[src/rtl/bird_motion_ctrl.sv]
// rtl/bird_motion_ctrl.sv - frame-driven bird physics controller with renderer handshake
//
// Purpose:
//   Moves the player bird once per video frame using a signed velocity,
//   gravity, a flap impulse and ceiling/floor clamping. Requests a redraw
//   after every update and waits for the renderer before accepting the
//   next frame. Collisions and the floor kill the bird; a key press respawns it.
//   Optional macro BIRD_LIVES_EN enables a multi-life game (LIVES per game);
//   without it every death ends the game and lives reads as 1.
//
// Ports:
//   clk, resetn          system clock, synchronous active-low reset
//   frame_tick           one-cycle pulse per video frame
//   press_key            flap key (level, edge-detected internally)
//   touched              pipe collision (level, sampled in UPDATE)
//   draw_done            renderer finished drawing the bird (used in DRAW only)
//   draw_req             draw request, high for the whole DRAW state
//   bird_y               current row
//   bird_vel             signed velocity, positive is downward
//   state                FSM code: READY=0 WAIT=1 UPDATE=2 DRAW=3 DEAD=4
//   game_over            no lives remain
//   lives                remaining lives
//   overrun              one-cycle pulse for a frame_tick dropped outside READY/WAIT

module bird_motion_ctrl #(
  parameter int Y_W      = 8,
  parameter int V_W      = 5,
  parameter int Y_START  = 60,
  parameter int Y_MIN    = 0,
  parameter int Y_MAX    = 110,
  parameter int FLAP_VEL = 6,
  parameter int GRAVITY  = 1,
  parameter int VEL_MAX  = 4,
  parameter int LIVES    = 3
) (
  input  logic                  clk,
  input  logic                  resetn,
  input  logic                  frame_tick,
  input  logic                  press_key,
  input  logic                  touched,
  input  logic                  draw_done,
  output logic                  draw_req,
  output logic [Y_W-1:0]        bird_y,
  output logic signed [V_W-1:0] bird_vel,
  output logic [2:0]            state,
  output logic                  game_over,
  output logic [1:0]            lives,
  output logic                  overrun
);

  typedef enum logic [2:0] {
    S_READY  = 3'd0,
    S_WAIT   = 3'd1,
    S_UPDATE = 3'd2,
    S_DRAW   = 3'd3,
    S_DEAD   = 3'd4
  } state_t;

  // Two guard bits so y + v can go below zero or above the row range
  // without wrapping before the clamp decisions are taken.
  localparam int YW2 = Y_W + 2;
  localparam int VW2 = V_W + 2;

  localparam logic signed [VW2-1:0] GRAV_S    = VW2'(GRAVITY);
  localparam logic signed [VW2-1:0] VMAX_S    = VW2'(VEL_MAX);
  localparam logic signed [VW2-1:0] FLAP_S    = VW2'(-FLAP_VEL);
  localparam logic signed [YW2-1:0] YMIN_S    = YW2'(Y_MIN);
  localparam logic signed [YW2-1:0] YMAX_S    = YW2'(Y_MAX);
  localparam logic [Y_W-1:0]        Y_START_V = Y_W'(Y_START);
  localparam logic [Y_W-1:0]        Y_MIN_V   = Y_W'(Y_MIN);
  localparam logic [Y_W-1:0]        Y_MAX_V   = Y_W'(Y_MAX);

  // Ceiling and floor handling assumes a non-empty play field.
  if (Y_MIN >= Y_MAX || LIVES < 1 || LIVES > 3) begin : g_bad_params
    $error("bird_motion_ctrl: illegal parameter set");
  end

  state_t                  state_q, state_d;
  state_t                  ret_q, ret_d;
  logic [Y_W-1:0]          y_q, y_d;
  logic signed [V_W-1:0]   vel_q, vel_d;
  logic                    key_q;
  logic                    flap_pend_q, flap_pend_d;
  logic                    go_q, go_d;
  logic                    overrun_q, overrun_d;

  logic                    key_edge;
  logic                    respawn;
  logic                    lives_zero;
  logic signed [VW2-1:0]   v_inc;
  logic signed [VW2-1:0]   v_next;
  logic signed [YW2-1:0]   y_sum;
  logic                    hit_ceil;
  logic                    hit_floor;
  logic                    death;

  assign key_edge = press_key & ~key_q;
  assign respawn  = (state_q == S_DEAD) & key_edge;

  // Physics for the UPDATE cycle; only consumed while state_q is UPDATE.
  always_comb begin
    v_inc     = VW2'(vel_q) + GRAV_S;
    v_next    = flap_pend_q ? FLAP_S : ((v_inc > VMAX_S) ? VMAX_S : v_inc);
    y_sum     = $signed({2'b00, y_q}) + YW2'(v_next);
    hit_ceil  = (y_sum <= YMIN_S);
    hit_floor = (y_sum >= YMAX_S);
    death     = hit_floor | touched;
  end

`ifdef BIRD_LIVES_EN
  localparam logic [1:0] LIVES_V = 2'(LIVES);

  logic [1:0] lives_q, lives_d;

  always_comb begin
    lives_d = lives_q;
    if (state_q == S_UPDATE && death && lives_q != 2'd0) begin
      lives_d = lives_q - 2'd1;
    end else if (respawn && go_q) begin
      lives_d = LIVES_V;
    end
  end

  always_ff @(posedge clk) begin
    if (!resetn) begin
      lives_q <= LIVES_V;
    end else begin
      lives_q <= lives_d;
    end
  end

  // lives_q is already decremented by the time DRAW hands over to DEAD.
  assign lives_zero = (lives_q == 2'd0);
  assign lives      = lives_q;
`else
  // Single-life game: every death is final until the next press.
  assign lives_zero = 1'b1;
  assign lives      = 2'd1;
`endif

  always_comb begin
    state_d     = state_q;
    ret_d       = ret_q;
    y_d         = y_q;
    vel_d       = vel_q;
    go_d        = go_q;
    flap_pend_d = flap_pend_q | key_edge;
    overrun_d   = frame_tick & ((state_q == S_UPDATE) | (state_q == S_DRAW) |
                                (state_q == S_DEAD));

    case (state_q)
      S_READY: begin
        y_d   = Y_START_V;
        vel_d = '0;
        if (frame_tick) begin
          // A pending flap starts the game straight away; otherwise just
          // redraw the idle bird and come back here.
          if (flap_pend_q) begin
            state_d = S_UPDATE;
          end else begin
            state_d = S_DRAW;
            ret_d   = S_READY;
          end
        end
      end

      S_WAIT: begin
        if (frame_tick) begin
          state_d = S_UPDATE;
        end
      end

      S_UPDATE: begin
        // The pending flap is consumed here; an edge landing in this very
        // cycle survives for the next frame.
        flap_pend_d = key_edge;
        vel_d       = v_next[V_W-1:0];
        if (hit_ceil) begin
          y_d   = Y_MIN_V;
          vel_d = '0;
        end else if (hit_floor) begin
          y_d = Y_MAX_V;
        end else begin
          y_d = y_sum[Y_W-1:0];
        end
        state_d = S_DRAW;
        ret_d   = death ? S_DEAD : S_WAIT;
      end

      S_DRAW: begin
        if (draw_done) begin
          state_d = ret_q;
          if (ret_q == S_DEAD) begin
            vel_d = '0;
            go_d  = lives_zero;
          end
        end
      end

      S_DEAD: begin
        vel_d = '0;
        if (key_edge) begin
          state_d = S_READY;
          y_d     = Y_START_V;
          go_d    = 1'b0;
        end
      end

      default: begin
        state_d = S_READY;
        ret_d   = S_READY;
        y_d     = Y_START_V;
        vel_d   = '0;
      end
    endcase
  end

  always_ff @(posedge clk) begin
    if (!resetn) begin
      state_q     <= S_READY;
      ret_q       <= S_READY;
      y_q         <= Y_START_V;
      vel_q       <= '0;
      key_q       <= 1'b0;
      flap_pend_q <= 1'b0;
      go_q        <= 1'b0;
      overrun_q   <= 1'b0;
    end else begin
      state_q     <= state_d;
      ret_q       <= ret_d;
      y_q         <= y_d;
      vel_q       <= vel_d;
      key_q       <= press_key;
      flap_pend_q <= flap_pend_d;
      go_q        <= go_d;
      overrun_q   <= overrun_d;
    end
  end

  assign draw_req  = (state_q == S_DRAW);
  assign bird_y    = y_q;
  assign bird_vel  = vel_q;
  assign state     = state_q;
  assign game_over = go_q;
  assign overrun   = overrun_q;

endmodule
[config.mk]
export PLATFORM = ihp-sg13g2
export DESIGN_NAME = bird_motion_ctrl
export DESIGN_NICKNAME = d
export VERILOG_FILES = /design/src/rtl/bird_motion_ctrl.sv
export SDC_FILE = /design/constraint.sdc
export NUM_CORES = 1
export LEC_CHECK = 0
export BUFFER_PORTS_ARGS = -buffer_cell sg13g2_buf_4
export CAP_MARGIN = 10
export CORE_MARGIN = 22
export CORE_UTILIZATION = 60
export CTS_BUF_LIST = sg13g2_buf_16
export DETAILED_ROUTE_END_ITERATION = 12
export PLACE_DENSITY_LB_ADDON = 0.12
export SYNTH_ARGS = -nofsm -noshare
export SYNTH_HDL_FRONTEND = slang
export SYNTH_SLANG_ARGS = --single-unit
[constraint.sdc]
create_clock -name clk -period 3.57 [get_ports clk]
set_input_delay 0.714 -clock clk [delete_from_list [all_inputs] [get_ports clk]]
set_output_delay 0.714 -clock clk [all_outputs]
set_load 0.03 [all_outputs]
==> results of run 1 <==
## worst register-to-register path: cells and delay by family (launching register included)
family | cells | stage delay (ns)
flops | 1 | 0.24
buf+inv | 1 | 0.19
simple gates | 3 | 0.42
compound gates | 6 | 1.12
## logic make-up (layout without fill, tap and decap cells)
logic type	after synthesis	in the layout
XOR/XNOR	6	6
buffers and inverters	26	51
multiplexers	2	2
other	2	24
flip-flops	21	21
AO/OA/AOI/OAI	73	73
AND/OR/NAND/NOR	111	111
## report_power, final
group          switching [uW]  internal [uW]
logic                    78.0           49.8
clock network            77.0            206
registers                11.3            328
total                     166            584
## routing by layer
layer   GRT usage, %  routed length [um]
Metal5             0                   0
Metal4         0.242                 301
Metal3          9.97                2850
Metal2          16.9                3300
## layout make-up
cell class | count | area share [%]
Inverter | 11 | 1.75
Timing Repair Buffer | 32 | 10.4
Sequential cell | 21 | 26.8
Tie cell | 24 | 4.53
Multi-Input combinational cell | 192 | 50.2
Clock inverter | 3 | 0.425
Clock buffer | 5 | 5.90
## state kept, by name, indices dropped and copies added (netlist names)
register / flops
bird_vel: 5
bird_y: 7
flap_pend_q: 1
game_over: 1
key_q: 1
overrun: 1
ret_q: 2
state: 3
## how the worst max path moves through the flow
stage                      startpoint     endpoint  slack, ns
after floorplan           bird_vel[4]    bird_y[4]       1.80
after global placement    bird_vel[3]    bird_y[4]       1.54
after detailed placement  flap_pend_q  bird_vel[3]       1.52
after CTS                 flap_pend_q  bird_vel[3]       1.51
after global routing      bird_vel[3]    bird_y[1]       1.31
final                     bird_vel[0]  bird_vel[3]       1.47
## cells in the final DEF (no fill, tap or decap), types with 9 or more instances in the layout
master / synthesis / layout
nor2_1: 29 / 29
nand2b_1: 11 / 11
o21ai_1: 16 / 16
dfrbpq_1: 21 / 21
and2_1: 9 / 9
inv_1: 9 / 12
a221oi_1: 12 / 12
nand2_1: 16 / 16
buf_1: 5 / 9
buf_4: 3 / 23
tiehi: 1 / 22
a21oi_1: 27 / 27
## stage by stage
step	total power, uW	setup slack [ns]	hold slack (ns)	instances	utilization, %
global route	774	1.31	0.318	288	72.9
floorplan	436	1.80	0.286	263	-
finish	750	1.47	0.302	288	72.9
CTS	752	1.51	0.305	288	72.9
detailed placement	467	1.52	0.299	280	68.2
global placement	465	1.54	0.288	280	68.2
==> summary.md, run 1 <==
| Metric | Value |
|---|---|
| Vias in the first global route | `1,739` |
| Routability-driven placement congestion ratio | `0.507` |
| Worst-Skew Late Latency | `0.13 ns` |
| Reg2reg end | `bird_vel[3]` |
| Synth area leaders | `dfrbpq_1, a21oi_1, nor2_1` |
| FP Rows | `19` |
| Final wirelength | `6460 um` |
| Share of cells above drive strength 1 | `14.9%` |
| DIE WIDTH | `118 um` |
| Final Max Tran Viols | `0` |
| Slew HR | `86.8%` |
| Register area share after synthesis | `31.6%` |
| Starting density of the core | `61.7%` |
| Port bufs | `23` |
| Total GRT Usage | `6.55%` |
| Max Root-Sink Buffers | `2` |
| Setup TNS | `0 ns` |
| R2R cell count | `10` |
| Hold path cells | `2` |
| Diode count | `0` |
| Max-cap violations | `0` |
| Clk slew on worst S/H paths | `0.02 ns` |
| Most Frequent Cell on Critical Path | `a221oi_1` |
| Compound-Gate Fraction of Synth Area | `24.3%` |
| Hold Path Class | `flip-flop to flip-flop` |
| Nets | `293` |
| Bufs and invs on worst path | `1` |
| Top cell type's share of synthesized area | `31.6%` |
| Crit path required time | `3.57 ns` |
| Largest family of logic cells by synthesized area | `simple AND/OR/NAND/NOR gates` |
| Area after DPL | `3600 um2` |
| Leakage | `0.109 uW` |
| Worst Skew | `0.000989 ns` |
| Tcrit/Tclk final | `58.9%` |
| R2R Path Start | `bird_vel[0]` |
| Flop-to-flop setup slack | `1.47 ns` |
| Largest delay share family, worst path | `compound AO/OA/AOI/OAI gates` |
| Largest net degree at the start of global routing | `9` |
| Post-DP HPWL | `5080 um` |
| Synth top cells by count | `nor2_1, a21oi_1, dfrbpq_1` |
| Peak VDD IR | `0.00187 V` |
| Final hold vios | `0` |
| DR WL/cell | `22.4 um` |
| Most common cell in the netlist | `nor2_1` |
| XOR/XNOR share of the synthesized area | `2.67%` |
| Core ar. | `5270 um2` |
| Max-fanout violation count | `0` |
| Overflow after GRT | `0` |
| # IOs | `27` |
| Clock root cell | `buf_16` |
| PD cells | `195 nW/um2` |
| CP max FO | `8` |
| Startpoint Class | `flip-flop` |
| CTS Sinks | `21` |
| Crit path largest cell delay | `0.24 ns` |
| Hold Startpoint | `game_over` |
| CTS tree | `done` |
| DR vias/cell | `6.36` |
| CP Cell Sequence | `buf_1 > a221oi_1 > nor2_1 > a21o_1 > nand2_1 > a221oi_1 > o21ai_1 > a21oi_2 > nand2_2 > a221oi_1` |
| Period minus WS final | `2.10 ns` |
| DIE HEIGHT | `118 um` |
| First-pass GRT wire length | `10,400 um` |
| Synth warn | `1` |
| Hold_buf cts | `0` |
| Area occupied by multi-input gates | `1930 um2` |
| Fillers | `275` |
| Status | `finished clean` |
| Detailed-route via count | `1,831` |
| H-tree lvl count | `2` |
| Endpoint class of the critical path | `flip-flop` |
| Top FF cell, synth | `dfrbpq_1` |
| CP max-delay cell | `dfrbpq_1` |
| Cell accounting for the most synthesized area | `dfrbpq_1` |
| RSZ-0062 raised after global routing | `no` |
| Post-synthesis register bit count | `21` |
| Die footprint | `13,800 um2` |
| Tap cells | `0` |
| Drt drc | `0` |
| Initial antenna violation count | `0` |
| Reg area | `1030 um2` |
| Setup bufs post-CTS | `0` |
| Simple-Gate Fraction of Synth Area | `31.1%` |
| Syn Inst Count | `241` |
| Post-cts resize count | `0` |
| Critical Path Stages | `10` |
| TritonCTS Buffers | `5` |
| ANT nets after route | `0` |
| Initial DRC count | `114` |
| Hold EP | `game_over` |
| CP arrival | `2.10 ns` |
| Detailed-router iteration count before antenna repair | `4` |
| # setup viols final | `0` |
| Post-synthesis mux area share | `1.17%` |
| Area delta synth->final | `18.0%` |
| Final Cell Area | `3840 um2` |
| Syn Area/Cell | `13.5 um2` |
| Max Clock Freq | `476 MHz` |
| Count of different cell masters after synthesis | `37` |
| Slew @ Worst Pin | `0.330 ns` |
| Syn Std Cell Area | `3260 um2` |
| Critical path type | `flip-flop to flip-flop` |
Note: power is estimated with default switching activity, not from simulation.
==> run 2, diff against run 1 <==
--- a/config.mk
+++ b/config.mk
@@ -8,7 +8,7 @@
 export BUFFER_PORTS_ARGS = -buffer_cell sg13g2_buf_4
 export CAP_MARGIN = 10
 export CORE_MARGIN = 22
-export CORE_UTILIZATION = 60
+export CORE_UTILIZATION = 59
 export CTS_BUF_LIST = sg13g2_buf_16
 export DETAILED_ROUTE_END_ITERATION = 12
 export PLACE_DENSITY_LB_ADDON = 0.12
==> constraint.sdc (replaced) <==
create_clock -name clk -period 2.1 [get_ports clk]
set_input_delay 0.42 -clock clk [delete_from_list [all_inputs] [get_ports clk]]
set_output_delay 0.42 -clock clk [all_outputs]
set_load 0.03 [all_outputs]
==> run 2 against run 1 <==
Compared with the run above: final cell count grew 2.4%; wire length grew 0.25%; maximum frequency grew 8.8%; critical path type unchanged; first-iteration DRC count shrank 3.5%; final area grew 1.7%.
==> summary.md, run 2 (same netlist as run 1, synthesis figures left out) <==
| Metric | Value |
|---|---|
| Die footprint | `14,000 um2` |
| Critical path type | `flip-flop to flip-flop` |
| Non-Filler Instances | `295` |
| RSZ-0062 raised after global routing | `no` |
| Endpoint class of the critical path | `flip-flop` |
| CTS Sinks | `21` |
| Leakage | `0.111 uW` |
| Post-DP HPWL | `5080 um` |
| CP max FO | `8` |
| Core ar. | `5310 um2` |
| Starting density of the core | `61.3%` |
| # setup viols final | `0` |
| FP Rows | `19` |
| Status | `finished clean` |
| Largest delay share family, worst path | `simple AND/OR/NAND/NOR gates` |
| Clk slew on worst S/H paths | `0.02 ns` |
| Tcrit/Tclk final | `92.0%` |
| Clock root cell | `buf_16` |
| Detailed-route via count | `1,836` |
| Min Hold Slack | `0.304 ns` |
| DR vias/cell | `6.22` |
| Final hold vios | `0` |
| Hold_buf cts | `0` |
| Initial antenna violation count | `0` |
| Port bufs | `23` |
| Most frequent cells in the layout | `nor2_1, a21oi_1, buf_4, tiehi, dfrbpq_1` |
| Final Max Tran Viols | `0` |
| Startpoint Class | `flip-flop` |
| Max Clock Freq | `518 MHz` |
| DIE HEIGHT | `118 um` |
| Crit path largest cell delay | `0.26 ns` |
| Diode count | `0` |
| Initial DRC count | `110` |
| Slew HR | `89.3%` |
| Nets | `300` |
| # IOs | `27` |
| Drt drc | `0` |
| Most Frequent Cell on Critical Path | `a21o_1` |
| Commonest non-fill, non-tap cell in the layout | `nor2_1` |
| Peak VDD IR | `0.00235 V` |
| CP max-delay cell | `a21o_1` |
| Largest net degree at the start of global routing | `9` |
| Hold Path Class | `flip-flop to flip-flop` |
| First-pass GRT wire length | `10,600 um` |
| Max-fanout violation count | `0` |
| PD cells | `326 nW/um2` |
| Detailed-router iteration count before antenna repair | `4` |
| Bufs and invs on worst path | `1` |
| Worst-Skew Late Latency | `0.13 ns` |
| Vias in the first global route | `1,815` |
| CP arrival | `1.93 ns` |
| DR WL/cell | `21.9 um` |
| Total GRT Usage | `6.64%` |
| H-tree lvl count | `2` |
| Placed cells | `285` |
| Routability-driven placement congestion ratio | `0.493` |
| Overflow after GRT | `0` |
| DIE WIDTH | `118 um` |
| Share of cells above drive strength 1 | `15.3%` |
| Max Root-Sink Buffers | `2` |
| Area delta synth->final | `19.9%` |
| Setup TNS | `0 ns` |
| CP Cell Sequence | `buf_1 > nand4_1 > nand2_1 > nor2_1 > a21o_1 > a21oi_1 > a21o_1 > a221oi_1 > and2_1 > nand3b_1 > nand3_1` |
| Max reg flops | `7` |
| Core Util, Final | `73.6%` |
| Worst Skew | `0.000997 ns` |
| Crit path required time | `2.10 ns` |
| Tap cells | `0` |
| ANT nets after route | `0` |
| TritonCTS Buffers | `5` |
| Period minus WS final | `1.93 ns` |
| CTS tree | `done` |
| Max-cap violations | `0` |
| Slew @ Worst Pin | `0.267 ns` |
| Final wirelength | `6470 um` |
[run 2: routing by layer]
| layer | part of all wire (%) | track usage (%) | routed length, um |
|---|---|---|---|
| Metal2 | 53 | 17.4 | 3460 |
| Metal3 | 44 | 10.1 | 2820 |
| Metal4 | 3.0 | 0 | 191 |
| Metal5 | 0 | 0 | 0 |
[run 2: worst paths after layout]
kind	slack, ns	start	endpoint	cells past startpoint
setup / recovery	0.17	bird_vel[4]	bird_y[4]	11
hold / removal	0.30	game_over	game_over	2
setup reg to reg	0.17	bird_vel[4]	bird_y[4]	11
hold reg to reg	0.30	game_over	game_over	2
[run 2: stage by stage]
step           instance area [um2]  total power, uW  worst slack (ns)
2_1_floorplan                 3420              742             0.327
3_3_place_gp                  3640              794             0.194
3_5_place_dp                  3640              796             0.165
4_1_cts                       3880             1270             0.146
5_1_grt                       3910             1320           0.00262
6_report                      3910             1270             0.168
[run 2: repair_timing]
action | CTS | global route
gates resized for setup | 0 | 1
endpoints found under the setup margin | 0 | 11
setup buffers | 0 | 2
hold endpoints to repair | 0 | 0
[run 2: final cells by class]
type | count | area [um2]
clock buffer | 5 | 227
clock inverter | 3 | 16.3
fill | 256 | 1400
inverter | 11 | 67.1
multi-input combinational | 192 | 1940
sequential | 21 | 1030
tie | 24 | 174
timing repair buffer | 39 | 457
[run 2: worst reg2reg max path, stage delays in order (launching register included)]
cell and delay (ns):
dfrbpq_1 0.17, buf_1 0.14, nand4_1 0.08, nand2_1 0.10, nor2_1 0.20, a21o_1 0.26
a21oi_1 0.10, a21o_1 0.13, a221oi_1 0.25, and2_1 0.19, nand3b_1 0.09, nand3_1 0.08
[run 2: power breakdown]
group          switching (uW)  internal [uW]  total [uW]
clock                     126            350         476
combinational             135           86.8         222
sequential               19.0            558         577
==> run 3, diff against run 2 <==
--- a/config.mk
+++ b/config.mk
@@ -8,7 +8,7 @@
 export BUFFER_PORTS_ARGS = -buffer_cell sg13g2_buf_4
 export CAP_MARGIN = 10
 export CORE_MARGIN = 22
-export CORE_UTILIZATION = 59
+export CORE_UTILIZATION = 45
 export CTS_BUF_LIST = sg13g2_buf_16
 export DETAILED_ROUTE_END_ITERATION = 12
 export PLACE_DENSITY_LB_ADDON = 0.12
==> run 3 against run 2 <==
Compared with the run above: count of clock-buffer cells in the layout unchanged; combinational power about the same; wire length up 3.0%; global-route usage down 0.86 points; sequential power about the same; critical path depth up 1; register-to-register slack about the same; sequential share of layout area down 0.45 points; setup slack better by 0.0059 ns; via count down 1.7%; total power up 0.59%; highest routed layer unchanged.
==> summary.md, run 3 (same netlist as run 1, synthesis figures left out) <==
| Metric | Value |
|---|---|
| Diode count | `0` |
| PD cells | `322 nW/um2` |
| Worst-Skew Late Latency | `0.13 ns` |
| Nets | `311` |
| CP max FO | `8` |
| Hold Path Class | `flip-flop to flip-flop` |
| Leakage | `0.211 uW` |
| Core ar. | `7070 um2` |
| Critical path type | `flip-flop to flip-flop` |
| # setup viols final | `0` |
| ANT nets after route | `0` |
| Starting density of the core | `46.1%` |
| # IOs | `27` |
| Most frequent cells in the layout | `nor2_1, a21oi_1, buf_1, buf_4, tiehi` |
| Peak VDD IR | `0.00579 V` |
| First-pass GRT wire length | `10,900 um` |
| CP arrival | `1.93 ns` |
| Tap cells | `0` |
| Overflow after GRT | `0` |
| Max-fanout violation count | `0` |
| FP Rows | `22` |
| Setup TNS | `0 ns` |
| Vias in the first global route | `1,810` |
| Dpl ws | `0.0790 ns` |
| Clk slew on worst S/H paths | `0.02 ns` |
| Status | `finished clean` |
| Fillers | `421` |
| Core Util, Final | `56.3%` |
| Port bufs | `23` |
| Worst Skew | `0.00220 ns` |
| WL Metal4 | `126 um` |
| Routability-driven placement congestion ratio | `0.512` |
| Die footprint | `16,700 um2` |
| WL Metal2 | `3660 um` |
| Max Clock Freq | `519 MHz` |
| Slew @ Worst Pin | `0.254 ns` |
| Commonest non-fill, non-tap cell in the layout | `nor2_1` |
| Tcrit/Tclk final | `91.7%` |
| Detailed-router iteration count before antenna repair | `4` |
| Detailed-route via count | `1,804` |
| DR WL/cell | `21.8 um` |
| Slew HR | `89.9%` |
| Max-cap violations | `0` |
| TritonCTS Buffers | `5` |
| Endpoint class of the critical path | `flip-flop` |
| Crit. Startpoint | `bird_vel[4]` |
| CTS Sinks | `21` |
| Slack of the critical path | `0.174 ns` |
| Hold Startpoint | `game_over` |
| Period minus WS final | `1.93 ns` |
| R2R Path Start | `bird_vel[4]` |
| Initial antenna violation count | `0` |
| Post-DP HPWL | `5380 um` |
| H-tree lvl count | `2` |
| Clock root cell | `buf_16` |
| Largest net degree at the start of global routing | `9` |
| Max reg flops | `7` |
| Final Max Tran Viols | `0` |
| Drt drc | `0` |
| Total GRT Usage | `5.78%` |
| Final hold vios | `0` |
| DIE HEIGHT | `129 um` |
| Crit path required time | `2.10 ns` |
| Max Root-Sink Buffers | `2` |
| Area delta synth->final | `22.2%` |
| Initial DRC count | `103` |
| Metal3 routed WL | `2880 um` |
| DIE WIDTH | `129 um` |
| CTS tree | `done` |
| DR vias/cell | `5.90` |
| Startpoint Class | `flip-flop` |
| Share of cells above drive strength 1 | `15.4%` |
| Final wirelength | `6670 um` |
| RSZ-0062 raised after global routing | `no` |
==> run 3: cell types whose count changed in the layout (fill, tap and decap cells not counted), sizes merged <==
cell,delta
buf,+11
==> run 3: final timing paths <==
path	slack, ns	depth (start not counted)	to
setup / recovery	0.17	12	bird_y[3]
hold / removal	0.29	2	game_over
setup reg to reg	0.17	12	bird_y[3]
hold reg to reg	0.29	2	game_over
==> run 3: what timing repair did <==
item | 4_1_cts | 5_1_grt
setup buffers | 0 | 5
hold buffers | 0 | 0
resized for setup | 0 | 4
setup endpoints to repair | 0 | 8
==> run 3: layout make-up <==
class	instances	area, um2	area share [%]
multi-input cells	192	1930	48.5
flip-flops and latches	21	1030	25.9
repair buffers	50	533	13.4
clock buffers	5	227	5.70
tie cells	24	174	4.38
inverters	11	67.1	1.69
clock inverters	3	16.3	0.410
==> run 3: power by group <==
part | switching [uW] | internal, uW | total (uW)
combinational | 136 | 88.8 | 225
clock | 131 | 351 | 482
sequential | 17.9 | 558 | 576
total | 285 | 997 | 1280
==> run 3: per-stage QoR <==
step	power (uW)	instance area [um2]	instances	hold WS [ns]
floorplan	742	3420	263	0.286
global placement	801	3690	293	0.292
detailed placement	801	3690	293	0.287
CTS	1280	3940	301	0.294
global route	1330	3980	306	0.315
finish	1280	3980	306	0.289
==> run 3: critical path, cell delays in order, from the launching register on <==
cell	delay (ns)
dfrbpq_2	0.22
inv_2	0.08
a221oi_1	0.11
buf_2	0.11
buf_1	0.07
or3_2	0.22
a221oi_1	0.17
nor3_1	0.09
a21o_1	0.12
a221oi_1	0.24
a21o_2	0.21
nor2_1	0.06
o21ai_1	0.09
==> run 3: routing by layer <==
| metal | share of wire (%) | GRT usage, % | up-vias |
|---|---|---|---|
| Metal1 | - | - | 972 |
| Metal2 | 55 | 15.2 | 797 |
| Metal3 | 43 | 8.72 | 35 |
| Metal4 | 1.9 | 0 | 0 |
| Metal5 | 0 | 0 | - |
